## src/rtl/muldiv_pkg.sv

```systemverilog
// muldiv_pkg: shared encodings for the multiply/divide sequencer.
//   state_t           FSM state encoding (3-bit)
//   OP_MULT / OP_DIV  request opcodes carried on req_op
//   HILO_SRC_*        HI/LO input-select values
//   is_div0()         divide-by-zero detect on an incoming request
package muldiv_pkg;

  typedef enum logic [2:0] {
    S_IDLE  = 3'd0,
    S_START = 3'd1,
    S_WAIT  = 3'd2,
    S_WRITE = 3'd3,
    S_EXC   = 3'd4
  } state_t;

  localparam logic OP_MULT       = 1'b0;
  localparam logic OP_DIV        = 1'b1;
  localparam logic HILO_SRC_MULT = 1'b0;
  localparam logic HILO_SRC_DIV  = 1'b1;

  function automatic logic is_div0(input logic op, input logic [31:0] b);
    return (op == OP_DIV) && (b == 32'd0);
  endfunction

endpackage

```

## src/rtl/muldiv_sequencer_if.sv

```systemverilog
// muldiv_sequencer_if: control-unit / mul-div unit / HI-LO bundle around the sequencer.
//   master modport: control unit + arithmetic units (drive req_*, op_b, *_ready)
//   slave  modport: the sequencer (drives req_ready, busy, starts, HI/LO controls, status)
//   timeout_err exists only when MULDIV_TIMEOUT_EN is defined.
interface muldiv_sequencer_if #(
  parameter int CNT_W = 6
);
  import muldiv_pkg::*;

  logic             req_valid;
  logic             req_op;
  logic [31:0]      op_b;
  logic             req_ready;
  logic             busy;
  logic             mult_start;
  logic             div_start;
  logic             mult_ready;
  logic             div_ready;
  logic             hilo_src;
  logic             hi_wr;
  logic             lo_wr;
  logic             done;
  logic             exc_div0;
  logic [CNT_W-1:0] last_lat;
`ifdef MULDIV_TIMEOUT_EN
  logic             timeout_err;
`endif

  modport slave (
    input  req_valid, req_op, op_b, mult_ready, div_ready,
    output req_ready, busy, mult_start, div_start, hilo_src,
           hi_wr, lo_wr, done, exc_div0, last_lat
`ifdef MULDIV_TIMEOUT_EN
    , output timeout_err
`endif
  );

  modport master (
    output req_valid, req_op, op_b, mult_ready, div_ready,
    input  req_ready, busy, mult_start, div_start, hilo_src,
           hi_wr, lo_wr, done, exc_div0, last_lat
`ifdef MULDIV_TIMEOUT_EN
    , input timeout_err
`endif
  );

endinterface

```

## src/rtl/muldiv_cycle_cnt.sv

```systemverilog
// muldiv_cycle_cnt: saturating per-operation cycle counter.
//   clk, reset  clock / async active-high reset
//   clr         synchronous clear (wins over en)
//   en          count one cycle; holds at all-ones
//   cnt         current count
//   tc          high in the enabled cycle whose increment brings cnt to TIMEOUT
import muldiv_pkg::*;

module muldiv_cycle_cnt #(
  parameter int CNT_W   = 6,
  parameter int TIMEOUT = 40
) (
  input  logic             clk,
  input  logic             reset,
  input  logic             clr,
  input  logic             en,
  output logic [CNT_W-1:0] cnt,
  output logic             tc
);

  localparam logic [CNT_W-1:0] CNT_MAX = '1;
  localparam logic [CNT_W-1:0] TC_PRE  = CNT_W'(TIMEOUT - 1);

  always_ff @(posedge clk or posedge reset) begin
    if (reset)                       cnt <= '0;
    else if (clr)                    cnt <= '0;
    else if (en && (cnt != CNT_MAX)) cnt <= cnt + CNT_W'(1);
  end

  assign tc = en && (cnt == TC_PRE);

endmodule

```

## src/rtl/muldiv_sequencer.sv

```systemverilog
// muldiv_sequencer: sequences the shared multiplier/divider and the HI/LO writes.
//   clk, reset  clock / async active-high reset
//   bus         muldiv_sequencer_if.slave: request handshake, unit starts/readies,
//               HI/LO select + write enables, done / exc_div0 / last_lat status
// Optional: MULDIV_TIMEOUT_EN adds a TIMEOUT-cycle abort in WAIT and the
// timeout_err pulse; without it WAIT lasts until the selected unit is ready.
import muldiv_pkg::*;

module muldiv_sequencer #(
  parameter int CNT_W   = 6,
  parameter int TIMEOUT = 40
) (
  input  logic                clk,
  input  logic                reset,
  muldiv_sequencer_if.slave   bus
);

  state_t           state;
  logic             req_ready_r, busy_r, mult_start_r, div_start_r;
  logic             hilo_src_r, hi_wr_r, lo_wr_r, done_r, exc_div0_r;
  logic [CNT_W-1:0] last_lat_r;
  logic             ready_q;
  logic             sel_ready;
  logic [CNT_W-1:0] cnt;
  logic             tc;
`ifdef MULDIV_TIMEOUT_EN
  logic             timeout_err_r;
`endif

  muldiv_cycle_cnt #(.CNT_W(CNT_W), .TIMEOUT(TIMEOUT)) u_cnt (
    .clk   (clk),
    .reset (reset),
    .clr   (state == S_START),
    .en    (state == S_WAIT),
    .cnt   (cnt),
    .tc    (tc)
  );

  // Only the unit that was started is listened to.
  assign sel_ready = (hilo_src_r == HILO_SRC_DIV) ? bus.div_ready : bus.mult_ready;

  // ready is registered and sampled only while in WAIT, so a level left over
  // from START never reaches the FSM. The FSM acts on it one cycle later,
  // which is also when cnt equals the number of WAIT cycles through ready.
  always_ff @(posedge clk or posedge reset) begin
    if (reset) begin
      state        <= S_IDLE;
      req_ready_r  <= 1'b1;
      busy_r       <= 1'b0;
      mult_start_r <= 1'b0;
      div_start_r  <= 1'b0;
      hilo_src_r   <= HILO_SRC_MULT;
      hi_wr_r      <= 1'b0;
      lo_wr_r      <= 1'b0;
      done_r       <= 1'b0;
      exc_div0_r   <= 1'b0;
      last_lat_r   <= '0;
      ready_q      <= 1'b0;
`ifdef MULDIV_TIMEOUT_EN
      timeout_err_r <= 1'b0;
`endif
    end else begin
      mult_start_r <= 1'b0;
      div_start_r  <= 1'b0;
      hi_wr_r      <= 1'b0;
      lo_wr_r      <= 1'b0;
      done_r       <= 1'b0;
      exc_div0_r   <= 1'b0;
      ready_q      <= (state == S_WAIT) && sel_ready;
`ifdef MULDIV_TIMEOUT_EN
      timeout_err_r <= 1'b0;
`endif
      case (state)
        S_IDLE: begin
          if (bus.req_valid) begin
            req_ready_r <= 1'b0;
            busy_r      <= 1'b1;
            if (is_div0(bus.req_op, bus.op_b)) begin
              state      <= S_EXC;
              exc_div0_r <= 1'b1;
            end else begin
              state      <= S_START;
              hilo_src_r <= bus.req_op;
              // Start pulse is registered here so it is high for the START cycle.
              if (bus.req_op == OP_DIV) div_start_r  <= 1'b1;
              else                      mult_start_r <= 1'b1;
            end
          end
        end
        S_START: state <= S_WAIT;
        S_WAIT: begin
          if (ready_q) begin
            state      <= S_WRITE;
            last_lat_r <= cnt;
            hi_wr_r    <= 1'b1;
            lo_wr_r    <= 1'b1;
            done_r     <= 1'b1;
          end
`ifdef MULDIV_TIMEOUT_EN
          else if (tc) begin
            state         <= S_IDLE;
            req_ready_r   <= 1'b1;
            busy_r        <= 1'b0;
            last_lat_r    <= CNT_W'(TIMEOUT);
            timeout_err_r <= 1'b1;
          end
`endif
        end
        S_WRITE, S_EXC: begin
          state       <= S_IDLE;
          req_ready_r <= 1'b1;
          busy_r      <= 1'b0;
        end
        default: begin
          state       <= S_IDLE;
          req_ready_r <= 1'b1;
          busy_r      <= 1'b0;
        end
      endcase
    end
  end

`ifdef MULDIV_TIMEOUT_EN
  assign bus.timeout_err = timeout_err_r;
`else
  logic unused_tc;
  assign unused_tc = tc;
`endif

  assign bus.req_ready  = req_ready_r;
  assign bus.busy       = busy_r;
  assign bus.mult_start = mult_start_r;
  assign bus.div_start  = div_start_r;
  assign bus.hilo_src   = hilo_src_r;
  assign bus.hi_wr      = hi_wr_r;
  assign bus.lo_wr      = lo_wr_r;
  assign bus.done       = done_r;
  assign bus.exc_div0   = exc_div0_r;
  assign bus.last_lat   = last_lat_r;

endmodule

```

## src/flat_wrapper.sv

```systemverilog
// flat-port wrapper written by rule: the top's interface ports become plain ports
module muldiv_sequencer_flat 
#(
  parameter int CNT_W   = 6,
  parameter int TIMEOUT = 40
)
  (clk, reset, bus_req_valid, bus_req_op, bus_op_b, bus_mult_ready, bus_div_ready, bus_req_ready, bus_busy, bus_mult_start, bus_div_start, bus_hilo_src, bus_hi_wr, bus_lo_wr, bus_done, bus_exc_div0, bus_last_lat);
  muldiv_sequencer_if #(.CNT_W(CNT_W)) bus_i ();
  input  logic clk;
  input  logic reset;
  input wire logic [$bits(bus_i.req_valid)-1:0] bus_req_valid;
  input wire logic [$bits(bus_i.req_op)-1:0] bus_req_op;
  input wire logic [$bits(bus_i.op_b)-1:0] bus_op_b;
  input wire logic [$bits(bus_i.mult_ready)-1:0] bus_mult_ready;
  input wire logic [$bits(bus_i.div_ready)-1:0] bus_div_ready;
  output wire logic [$bits(bus_i.req_ready)-1:0] bus_req_ready;
  output wire logic [$bits(bus_i.busy)-1:0] bus_busy;
  output wire logic [$bits(bus_i.mult_start)-1:0] bus_mult_start;
  output wire logic [$bits(bus_i.div_start)-1:0] bus_div_start;
  output wire logic [$bits(bus_i.hilo_src)-1:0] bus_hilo_src;
  output wire logic [$bits(bus_i.hi_wr)-1:0] bus_hi_wr;
  output wire logic [$bits(bus_i.lo_wr)-1:0] bus_lo_wr;
  output wire logic [$bits(bus_i.done)-1:0] bus_done;
  output wire logic [$bits(bus_i.exc_div0)-1:0] bus_exc_div0;
  output wire logic [$bits(bus_i.last_lat)-1:0] bus_last_lat;
  assign bus_i.req_valid = bus_req_valid;
  assign bus_i.req_op = bus_req_op;
  assign bus_i.op_b = bus_op_b;
  assign bus_i.mult_ready = bus_mult_ready;
  assign bus_i.div_ready = bus_div_ready;
  assign bus_req_ready = bus_i.req_ready;
  assign bus_busy = bus_i.busy;
  assign bus_mult_start = bus_i.mult_start;
  assign bus_div_start = bus_i.div_start;
  assign bus_hilo_src = bus_i.hilo_src;
  assign bus_hi_wr = bus_i.hi_wr;
  assign bus_lo_wr = bus_i.lo_wr;
  assign bus_done = bus_i.done;
  assign bus_exc_div0 = bus_i.exc_div0;
  assign bus_last_lat = bus_i.last_lat;
  muldiv_sequencer #(.CNT_W(CNT_W), .TIMEOUT(TIMEOUT)) u_core (.clk(clk), .reset(reset), .bus(bus_i));
endmodule
```

## config.mk

```make
export PLATFORM = ihp-sg13g2
export DESIGN_NAME = muldiv_sequencer_flat
export DESIGN_NICKNAME = d
export VERILOG_FILES = /design/src/rtl/muldiv_pkg.sv /design/src/rtl/muldiv_sequencer_if.sv /design/src/rtl/muldiv_cycle_cnt.sv /design/src/rtl/muldiv_sequencer.sv /design/src/flat_wrapper.sv
export SDC_FILE = /design/constraint.sdc
export NUM_CORES = 1
export LEC_CHECK = 0
export BUFFER_PORTS_ARGS = -buffer_cell sg13g2_buf_2
export CAP_MARGIN = 20
export CELL_PAD_IN_SITES_DETAIL_PLACEMENT = 0
export CELL_PAD_IN_SITES_GLOBAL_PLACEMENT = 1
export CORE_MARGIN = 20
export CORE_UTILIZATION = 33
export DETAILED_ROUTE_END_ITERATION = 6
export PLACE_DENSITY_LB_ADDON = 0.1
export SLEW_MARGIN = 5
export SYNTH_ARGS = -nofsm -noshare
export SYNTH_HDL_FRONTEND = slang
export SYNTH_SLANG_ARGS = --single-unit
```

## constraint.sdc

```tcl
create_clock -name clk -period 1 [get_ports clk]
set_clock_uncertainty 0.05 [all_clocks]
set_input_delay 0.1 -clock clk [delete_from_list [all_inputs] [get_ports clk]]
set_output_delay 0.1 -clock clk [all_outputs]
set_load 0.01 [all_outputs]
```

## Yosys cells after proc, flatten, opt, wreduce, memory -nomap -nowiden

Index checks and enable logic that the tools add are counted.

| word-level totals | value |
|---|---|
| register bits after elaboration | 23 |
| input bits | 38 |
| output and inout bits | 15 |
| logic and storage cells | 54 |

| operators by class | value |
|---|---|
| add/sub/neg operators | 1 |
| equal/unequal tests | 5 |
| mux-type cells | 24 |
| bitwise gates (word level) | 2 |
| reduce and logical (&&, ||, !) cells | 11 |

Operators by type and width:

| operator | count |
|---|---|
| logical NOT 32 bit | 1 |
| two-way mux 1 bit | 16 |
| two-way mux 6 bit | 2 |
| two-way mux 3 bit | 3 |
| one-hot mux 3 bit (3 select lines) | 1 |
| adder 6 x 1 -> 6 bit, second input constant | 1 |
| inequality test 6 bit, second input constant | 1 |
| AND reduction 2 bit | 3 |
| one-hot mux 1 bit (2 select lines) | 2 |
| equality test 3 x 1 -> 1 bit, second input constant | 1 |
| equality test 3 x 2 -> 1 bit, second input constant | 1 |
| logical AND 1 bit | 3 |
| logical NOT 3 bit | 1 |
| AND reduction 3 bit | 1 |
| inequality test 2 x 1 -> 1 bit, second input constant | 1 |
| inequality test 2 bit, second input constant | 1 |
| NOT 1 bit | 2 |
| nonzero test 2 bit | 1 |
| OR reduction 2 bit | 1 |

## Longest topological paths before layout

Gate-level depths: netlist (run 1).

| depth | value |
|---|---|
| depth in word-level cells | 5 |
| mapped depth | 6 |
| mapped depth without buffers | 5 |

## Cells and area by module

A second synthesis (run 1) with hierarchy kept.

| unflattened totals | value |
|---|---|
| cells, all modules | 99 |
| area, all modules | 1908.7 sq um |

Modules (own cells, without submodules):

| module | times used | cells each | area an instance (sq um) | sequential area each (sq um) |
|---|---|---|---|---|
| muldiv_sequencer | 1 | 66 | 1357.1 | 832.8 |
| muldiv_cycle_cnt | 1 | 33 | 551.6 | 293.9 |

## Worst setup path before layout (run 1)

OpenSTA, ideal clock, no wires.

| timing | value |
|---|---|
| path kind | reg-to-reg |
| start | reg u_core.state[1] |
| end | reg u_core.last_lat_r[0] (netlist: u_core.bus.last_lat[0]) |
| setup time | 0.122 ns |
| arrival | 0.820 ns |
| data required time | 0.828 ns |
| slack | 0.008 ns |
| cell stages (with the launch flop) | 6 |
| path buffers | 0 |
| period minus slack after synthesis | 0.992 ns |
| cell sequence | dfrbpq_1 -> nor2b_2 -> and2_1 -> nand2_2 -> inv_2 -> mux2_1 |

| on the way | value |
|---|---|
| word-level cells in the longest chain between the ends | 2 |

RTL lines:

| what | RTL line | RTL |
|---|---|---|
| start: declaration | muldiv_sequencer.sv:18 | `state_t state;` |
| start signal: assignment | muldiv_sequencer.sv:47 | `state <= S_IDLE;` |
| start signal: assignment | muldiv_sequencer.sv:79 | `state <= S_EXC;` |
| start signal: assignment | muldiv_sequencer.sv:82 | `state <= S_START;` |
| equality test 3 x 2 -> 1 bit | muldiv_sequencer.sv:73 | `case (state)` |
| AND reduction 2 bit (no source line) | - |  |
| end signal: assignment | muldiv_sequencer.sv:94 | `last_lat_r <= cnt;` |
| end: declaration | muldiv_sequencer.sv:21 | `logic [CNT_W-1:0] last_lat_r;` |

No other way between the ends.
A chain may end at the register's enable or synchronous reset.

## Worst setup path after layout (run 1)

| timing | value |
|---|---|
| start | reg u_core.u_cnt.cnt[2] |
| end | reg u_core.u_cnt.cnt[2] |

| on the way | value |
|---|---|
| word-level cells in the longest chain between the ends | 3 |
| elaborated cells on any way between the ends | 6 |
| those cells by class | add/sub: 1; eq/ne: 1; mux: 2; reduce/logical: 2 |

RTL lines:

| what | RTL line | RTL |
|---|---|---|
| start: declaration | muldiv_cycle_cnt.sv:17 | `output logic [CNT_W-1:0] cnt,` |
| start signal: assignment | muldiv_cycle_cnt.sv:27 | `else if (en && (cnt != CNT_MAX)) cnt <= cnt + CNT_W'(1);` |
| adder 6 x 1 -> 6 bit / inequality test 6 bit (equally long branches) | muldiv_cycle_cnt.sv:27 |  |
| two-way mux 6 bit / logical AND 1 bit (equally long branches) | muldiv_cycle_cnt.sv:27 |  |
| two-way mux 6 bit / nonzero test 2 bit (equally long branches) | - |  |

Parallel ways exist; a longest one is shown, timed or not. The select of a mux whose other input is x is not followed.

==> metrics, run 1 <==
GP Congestion 0.5952; f_max 1078 MHz; CTS max path bufs 2; flops & latches, synth 23; Switching Fraction 0.2269; total CTS buffers 5; status finished clean; initial core utilization 0.3559; Area Growth Syn to Fin 35.49%; Worst VDD drop 6086 uV; grt total ovfl 0; Crit path required time 1.02 ns; crit-path cells and2_1, nand4_1, and3_2, xnor2_1, nor2_1; CP arrival 0.95 ns; Crit-path slowest cell dfrbpq_1; via count 955; Post-Syn Nets 141; critical path startpoint u_core.u_cnt.cnt[2]$_DFFE_PP0P_; Yosys top cell by area dfrbpq_1; CP Max Fanout 3; CTS tree done; Clock Latency Late Sink 0.19 ns; DRC Markers 0; CP endpoint kind flip-flop; pin count of the biggest net entering global routing 9; commonest non-fill, non-tap cell in the layout buf_2; share of layout cells above drive strength 1 0.3833; Core Footprint 5516 um^2; worst rel slew slack 0.9333; Avg Cell Area, Syn 19.06 um^2; Synth Cell Area 1963 um^2; final hold vios 0; CTS sink count 23; Final Worst Setup Slack 0.07213 ns; most frequent cells in the layout buf_2 (54), dfrbpq_1 (22), buf_1 (19); num tapcells 0; Synth area leaders dfrbpq_1 (57%), mux2_1 (7.4%), nor2_1 (4.1%); Gate Count Post-Synth 103; Leak Pwr 193.6 nW; Post-CTS Setup Bufs 0; CP Launch Type flip-flop; Die Ht 117.1 um; Worst-path clk slew 0.04 ns; fin. max-slew vios 0; global-route wire length before repair 6588 um; Slew @ Worst Pin 0.1673 ns; Hold Crit Depth 2; RSZ-0062 raised after global routing yes; vias per std cell 5.306; I/O Buffers 52; critical path class reg2reg; DP HPWL 3548 um; Pint 0.002277 W; sequential share of power 0.584; Tot GR Track Use 0.04374; max-fanout violation count 0; initial antenna violation count 0; CTS H-Tree Depth 2; Pre-antenna DRT Iters 4; final wirelength 4160 um; dpl cell area 2562 um^2; starting DRC count in detailed routing 62; Setup WS pre-CTS -0.03282 ns; Std-Cell Rows 19; Reg2Reg Depth 5; part of the power in the clock network 0.127; ANT nets after route 0; final instance area 2660 um^2; Worst Hold Class in2reg; utilization after layout 0.4822; # diodes 0; setup violators final 0; number of global-route vias before repair 1027; P per Cell Area 1107 nW/um^2; sequential share of the synthesized area 0.5739; Multi-input gate area 780.2 um^2; share of the synthesized area in the top cell type 0.5739; Root Driver buf_4; Final nets 219; MaxCap Viol Count 0; per-cell routed wire length 23.11 um; Worst path max stage delay 0.18 ns; Die Wd 117.1 um; Hold Startpoint bus_req_op; filler instances 321; I/O pin count 53; min Tclk post-route 0.9279 ns; r2r startpoint u_core.u_cnt.cnt[2]$_DFFE_PP0P_; die area 13720 um^2; NetSw 0.0006683 W; Unique masters post-synth 28; Syn. warnings 1; part of the power in combinational logic 0.289; Reg area 1129 um^2; final worst path period share 0.9279
[synthesized netlist by cell type, drive strengths merged]
cell type,number
nor3,3
and2,5
a21oi,9
or4,1
dfrbpq,23
xnor2,1
nand2,5
inv,5
nand2b,4
mux2,8
buf,3
or3,1
and3,2
o21ai,6
nand4,4
nor2b,3
xor2,1
or2,1
nand3b,1
nor4,6
nor2,11
[power groups by stage]
stage	clock (W)	combinational [W]	sequential (W)
finish	0.000375	0.000851	0.00172
global route	0.000415	0.000945	0.00174
CTS	0.000390	0.000858	0.00172
detailed placement	0	0.000850	0.00174
global placement	0	0.000845	0.00173
floorplan	0	0.000427	0.00178
[final cells by class]
| cell class | count | area share |
|---|---|---|
| clock buffers | 5 | 0.02729 |
| repair buffers | 74 | 0.2422 |
| inverters | 5 | 0.01091 |
| multi-input cells | 72 | 0.2933 |
| flip-flops and latches | 23 | 0.4243 |
| clock inverters | 1 | 0.002046 |
[path summary, 6_finish.rpt]
kind | to | slack [ns]
min in group asynchronous | u_core.bus.hi_wr$_DFF_PP0_ | 0.19
hold reg to reg | u_core.bus.hi_wr$_DFF_PP0_ | 0.26
max in group asynchronous | u_core.state[2]$_DFFE_PP0P_ | 0.48
hold / removal | u_core.bus.div_start$_DFF_PP0_ | 0.02
setup / recovery | u_core.u_cnt.cnt[2]$_DFFE_PP0P_ | 0.07
setup reg to reg | u_core.u_cnt.cnt[2]$_DFFE_PP0P_ | 0.07
[state kept, by name, summed over array words and instances (netlist names)]
register / flops
u_core.bus.mult_start: 1
u_core.bus.hi_wr: 1
u_core.bus.req_ready: 1
u_core.bus.div_start: 1
u_core.ready_q: 1
u_core.bus.busy: 1
u_core.bus.last_lat: 6
u_core.bus.exc_div0: 1
u_core.u_cnt.cnt: 6
u_core.state: 3
u_core.bus.hilo_src: 1
[critical path: cells and delay by family (launching register included)]
kind             cells  cell delay, ns
AND/OR/NAND/NOR      4            0.48
flip-flops           1            0.18
XOR/XNOR             1            0.09
[cell families (layout without fill, tap and decap cells)]
| group | Yosys count | count (layout) | share of synthesized area |
|---|---|---|---|
| AO/OA/AOI/OAI | 15 | 15 | 0.07209 |
| XOR/XNOR | 2 | 2 | 0.01479 |
| buffers and inverters | 8 | 85 | 0.02957 |
| flip-flops | 23 | 23 | 0.5739 |
| multiplexers | 8 | 8 | 0.07394 |
| AND/OR/NAND/NOR | 47 | 47 | 0.2357 |
[stage by stage]
stage               total power, W  setup TNS [ns]  cells  hold WS [ns]
floorplan                 0.002207               0    103        0.1059
global placement          0.002573        -0.02553    173        0.1949
detailed placement        0.002586        -0.09516    173        0.1990
CTS                       0.002967               0    180       0.02058
global route              0.003103       -0.003197    180       0.01841
finish                    0.002945               0    180       0.02409
[metal layers]
layer | wire length (um) | part of all wire | global-route usage | vias up
Metal1 | - | - | - | 537
Metal2 | 2122 | 0.51 | 0.1005 | 412
Metal4 | 15 | 0.0036 | 0 | 0
Metal5 | 0 | 0 | 0 | -
Metal3 | 2022 | 0.49 | 0.07710 | 6
[timing repair]
action,CTS,global route
setup endpoints to repair,0,9
endpoints found under the hold margin,1,0
resized for setup,0,3
hold buffers,1,0
No activity file was read; power rests on OpenSTA's default activity.
==> run 2: changes to the inputs <==
Settings changed: CORE_UTILIZATION 33 to 37, SLEW_MARGIN 5 to 20.
Clock period 1 ns to 0.86 ns, I/O delays scaled along.
==> run 2 against run 1 <==
Net effect:
- the run now ends with negative setup slack unresolved
- die area decreased by 7.2%
- largest power group unchanged
- worst setup slack lost 0.13 ns
- largest cell class unchanged
- critical path depth unchanged
- cell count grew 6.1%
- critical endpoint is now u_core.bus.last_lat[4]$_DFFE_PP0P_
- utilization is 8.4 points higher
==> metrics, run 2 (synthesized netlist as in run 1, its figures left out) <==
pin count of the biggest net entering global routing 8 (-1); Core Footprint 4932 um^2 (-11%); fin. max-slew vios 0 (unchanged); Clock Latency Late Sink 0.19 ns (about the same); post-route setup TNS -0.4843 ns (-0.4843 ns); Worst-path clk slew 0.04 ns (about the same); Crit-path slowest cell dfrbpq_2; Slew @ Worst Pin 0.1498 ns (-0.01750 ns); Die Wd 112.8 um (-3.7%); Worst VDD drop 10260 uV (+69%); Root Driver buf_4; via count 948 (-0.73%); dpl cell area 2605 um^2 (+1.7%); Area Growth Syn to Fin 42.24%; CP Max Fanout 4 (+1); DRC Markers 0 (unchanged); CTS max path bufs 2 (unchanged); Tot GR Track Use 0.05001 (+0.006266); CP endpoint kind flip-flop; RSZ-0062 raised after global routing yes; setup violators final 12 (+12); Worst path max stage delay 0.20 ns (+0.02 ns); worst rel slew slack 0.9403 (+0.006980); per-cell routed wire length 22.34 um (-3.3%); MaxCap Viol Count 0 (unchanged); number of global-route vias before repair 1098 (+6.9%); P per Cell Area 1272 nW/um^2 (+15%); Crit path required time 0.89 ns (-0.13 ns); ANT nets after route 0 (unchanged); final instance area 2792 um^2 (+5.0%); CTS H-Tree Depth 2 (unchanged); global-route wire length before repair 6724 um (+2.1%); CP arrival 0.94 ns (about the same); I/O pin count 53 (unchanged); grt total ovfl 0 (unchanged); final wirelength 4267 um (+2.6%); I/O Buffers 52 (unchanged); starting DRC count in detailed routing 51 (-18%); max-fanout violation count 0 (unchanged); Leak Pwr 149.9 nW (-23%); final worst path period share 1.069 (+0.1411); share of layout cells above drive strength 1 0.4136 (+0.03028); Final Worst Setup Slack -0.05931 ns (-0.1314 ns); GP Congestion 0.6199 (+4.1%); CP Launch Type flip-flop; die area 12730 um^2 (-7.2%); Die Ht 112.8 um (-3.7%); total CTS buffers 5 (unchanged); num tapcells 0 (unchanged); f_max 1088 MHz (+0.93%); crit-path cells nor2b_2, and2_2, nand2_2, buf_8, mux2_1; failing checks negative setup slack; status finished with violations; CTS tree done; hold_ws 0.01365 ns (-0.01044 ns); final hold vios 0 (unchanged); DP HPWL 3577 um (+0.82%); min Tclk post-route 0.9193 ns (-0.008557 ns); Pre-antenna DRT Iters 4 (unchanged); # diodes 0 (unchanged); initial core utilization 0.3981 (+0.04217); vias per std cell 4.963 (-6.4%); Final nets 229 (+4.6%); Worst Hold Class in2reg; most frequent cells in the layout buf_2 (57), buf_1 (26), dfrbpq_1 (21); Std-Cell Rows 18 (-1); CTS sink count 23 (unchanged); initial antenna violation count 0 (unchanged); critical path class reg2reg; commonest non-fill, non-tap cell in the layout buf_2
## run 2: cell count changes in the layout (fill, tap and decap cells not counted), sizes merged
cell / change
buf: +11
## run 2: power by group
part	switching [W]	total, W	internal (W)
Combinational	0.000494	0.00109	0.000598
Sequential	0.000103	0.00200	0.00190
Clock	0.000227	0.000458	0.000231
## run 2: worst max-delay path, delay by kind of cell (launching register included)
kind / cells / cell delay [ns]
multiplexers: 1 / 0.12
buffers and inverters: 1 / 0.10
AND/OR/NAND/NOR: 3 / 0.32
flip-flops: 1 / 0.20
## run 2: layout make-up
cell class,count,area (um^2)
Sequential cell,23,1130
Clock buffer,6,79.83
Fill cell,276,2139
Clock inverter,1,5.443
Inverter,5,34.47
Multi-Input combinational cell,72,803.8
Timing Repair Buffer,84,738.5
## run 2: final timing paths
| check | start | end | slack (ns) | cells after the start |
|---|---|---|---|---|
| max reg2reg | u_core.state[1]$_DFFE_PP0P_ | u_core.bus.last_lat[4]$_DFFE_PP0P_ | -0.06 | 5 |
| min in group asynchronous | reset | u_core.ready_q$_DFF_PP0_ | 0.16 | 2 |
| max | u_core.state[1]$_DFFE_PP0P_ | u_core.bus.last_lat[4]$_DFFE_PP0P_ | -0.06 | 5 |
| min | bus_req_op | u_core.bus.div_start$_DFF_PP0_ | 0.01 | 2 |
| max in group asynchronous | reset | u_core.state[1]$_DFFE_PP0P_ | 0.41 | 3 |
| min reg2reg | u_core.ready_q$_DFF_PP0_ | u_core.bus.hi_wr$_DFF_PP0_ | 0.26 | 2 |
## run 2: per-stage QoR
step	power (W)	utilization	instances	setup slack, ns
final	0.003553	0.5662	191	-0.05931
after global routing	0.003753	0.5662	191	-0.1137
after global placement	0.003008	0.5283	178	-0.1041
after CTS	0.003536	0.5548	190	-0.05457
after detailed placement	0.003036	0.5283	178	-0.1155
after floorplan	0.002580	-	103	-0.06685
## run 2: timing repair
item / 4_1_cts / 5_1_grt
pin swaps: 5 / 9
endpoints found under the setup margin: 12 / 19
gates resized for setup: 0 / 11
endpoints found under the hold margin: 1 / 0
setup buffers: 4 / 2
hold buffers: 1 / 0
## run 2: layer usage
metal / global-route usage / wire, um / vias to the layer above
Metal5: 0 / 0 / -
Metal4: 0 / 12 / 0
Metal3: 0.08448 / 1992 / 6
Metal2: 0.1199 / 2262 / 390
Metal1: - / - / 552
==> run 3: changes to the inputs <==
Settings changed: CORE_UTILIZATION 37 to 36, SYNTH_HIERARCHICAL set to 1.
==> run 3 against run 2 <==
Net effect:
- first-iteration DRC count down 18%
- area after synthesis down 3.3%
- register-to-register slack worse by 0.02 ns
- combinational power down 6%
- cell count down 5.2%
- final area up 1.5%
- critical path type unchanged
- synthesized cell count down 4.9%
- sequential share of layout area down 0.60 points
- the flow still finishes with violations (negative setup slack)
==> metrics, run 3 <==
status finished with violations; failing checks negative setup slack; Worst-path clk slew 0.05 ns (about the same); Crit path required time 0.88 ns (about the same); filler instances 261 (-5.4%); max-fanout violation count 0 (unchanged); Worst Hold Class in2reg; Area Growth Syn to Fin 49.33%; num tapcells 0 (unchanged); Tot GR Track Use 0.04871 (-0.001303); Final Worst Setup Slack -0.08389 ns (-0.02458 ns); CP Launch Type flip-flop; r2r startpoint u_core/state[0]$_DFFE_PP0P_; critical path startpoint u_core/state[0]$_DFFE_PP0P_; Critical Path Stages 7 (+2); GP Congestion 0.6106 (-1.5%); total CTS buffers 5 (unchanged); number of global-route vias before repair 1044 (-4.9%); MaxCap Viol Count 0 (unchanged); final worst path period share 1.098 (+0.02858); Multi-input gate area 771.1 um^2 (-4.1%); Leak Pwr 148.6 nW (-0.86%); Clock Latency Late Sink 0.19 ns (about the same); WL Metal2 1986 um (-12%); vias per std cell 5.133 (+3.4%); DRC Markers 0 (unchanged); grt total ovfl 0 (unchanged); initial core utilization 0.3874 (-0.01068); Final nets 218 (-4.8%); fin. max-slew vios 0 (unchanged); post-route setup TNS -0.5174 ns (-0.03303 ns); Core Footprint 4899 um^2 (-0.66%); Die Ht 112.6 um (-0.21%); f_max 1059 MHz (-2.6%); CP endpoint kind flip-flop; most frequent cells in the layout buf_2 (56), dfrbpq_1 (21), buf_1 (17); Reg area 1130 um^2 (unchanged); Worst VDD drop 5406 uV (-47%); # diodes 0 (unchanged); CTS sink count 23 (unchanged); Setup WS pre-CTS -0.1451 ns (-0.02964 ns); die area 12680 um^2 (-0.42%); Syn. warnings 5 (+4); Worst path max stage delay 0.19 ns (about the same); worst path bufs/invs 2 (+1); DP HPWL 3490 um (-2.4%); Metal3 WL post-DR 2213 um (+11%); ANT nets after route 0 (unchanged); Slew @ Worst Pin 0.1940 ns (+0.04419 ns); Synth Cell Area 1898 um^2 (-3.3%); CTS H-Tree Depth 2 (unchanged); I/O pin count 53 (unchanged); P per Cell Area 1222 nW/um^2 (-4.0%); global-route wire length before repair 6465 um (-3.9%); crit-path cells nor2_2, and2_2, buf_2, nand4_1, buf_2, and2_1, nor3_2; min Tclk post-route 0.9439 ns (+0.02458 ns); I/O Buffers 52 (unchanged); commonest non-fill, non-tap cell in the layout buf_2; Crit-path slowest cell dfrbpq_2; Reg2Reg Depth 7 (+2); CTS max path bufs 2 (unchanged); wire length on Metal4 16 um (+33%); Worst Setup EP u_core/u_cnt/cnt[3]$_DFFE_PP0P_; setup violators final 12 (unchanged); via count 929 (-2.0%); FF-to-FF setup slack -0.08 ns (-0.02 ns); per-cell routed wire length 23.29 um (+4.3%); worst r2r dst u_core/u_cnt/cnt[3]$_DFFE_PP0P_; critical path class reg2reg; pin count of the biggest net entering global routing 9 (+1); Gate Count Post-Synth 98 (-4.9%); Pre-antenna DRT Iters 4 (unchanged); final wirelength 4216 um (-1.2%); initial antenna violation count 0 (unchanged); CP delay by family, top simple AND/OR/NAND/NOR gates; Std-Cell Rows 18 (unchanged); Root Driver buf_4; Avg Cell Area, Syn 19.37 um^2 (+1.6%); Hold Crit Depth 2 (unchanged); worst rel slew slack 0.9226 (-0.01763); final hold vios 0 (unchanged); RSZ-0062 raised after global routing yes; CP arrival 0.97 ns (+0.03 ns); Die Wd 112.6 um (-0.21%); starting DRC count in detailed routing 42 (-18%); cell repeated most along the worst path buf_2; CP Max Fanout 3 (-1); CTS tree done; share of layout cells above drive strength 1 0.4807 (+0.06705); Post-Syn Nets 136 (-3.5%)
[run 3: changes by cell type in the layout (fill, tap and decap cells not counted), moves of 4 or more]
| cell | before | now |
|---|---|---|
| buf_1 | 26 | 17 |
| nor2_1 | 11 | 6 |
| o21ai_1 | 6 | 1 |
| buf_8 | 1 | 5 |
| inv_1 | 4 | 9 |
[run 3: power by group]
group	switching (W)	internal [W]
clock	0.000222	0.000244
sequential	0.000110	0.00187
combinational	0.000439	0.000578
total	0.000772	0.00269
[run 3: worst min-delay path by stage]
stage | from | to | slack, ns
6_report | bus_req_op | u_core/bus.div_start$_DFF_PP0_ | 0.02
5_1_grt | bus_req_op | u_core/bus.div_start$_DFF_PP0_ | 0.007
4_1_cts | bus_req_op | u_core/bus.div_start$_DFF_PP0_ | 0.01
3_5_place_dp | bus_req_op | u_core/bus.mult_start$_DFF_PP0_ | 0.19
3_3_place_gp | bus_req_op | u_core/bus.mult_start$_DFF_PP0_ | 0.18
2_1_floorplan | bus_req_op | u_core/bus.mult_start$_DFF_PP0_ | 0.09
[run 3: stage by stage]
step                  util  total power [W]  hold WS (ns)  instance area (um^2)  instances
floorplan                -         0.002461       0.09185                  1943         98
global placement    0.5211         0.002845        0.1843                  2553        168
detailed placement  0.5211         0.002870        0.1892                  2553        168
CTS                 0.5652         0.003446       0.01087                  2769        184
global route        0.5785         0.003638      0.006675                  2834        181
finish              0.5785         0.003462       0.01608                  2834        181
[run 3: area by class of cell]
cell class,count,share of cell area
Inverter,8,0.01536
Timing Repair Buffer,78,0.2811
Clock buffer,7,0.03073
Multi-Input combinational cell,64,0.2721
Sequential cell,23,0.3988
Clock inverter,1,0.001921
[run 3: repair_timing]
action                                 in CTS  in global routing
pin swaps                                   6                  7
endpoints found under the hold margin       1                  0
hold buffers                                1                  0
resized for setup                           7                 11
setup buffers                               7                  0
setup endpoints to repair                  10                 20
[run 3: per-layer routing]
metal / part of all wire / GRT usage / vias up
Metal4: 0.0038 / 0 / 0
Metal5: 0 / 0 / -
Metal3: 0.52 / 0.09002 / 4
Metal2: 0.47 / 0.1064 / 398
Metal1: - / - / 527
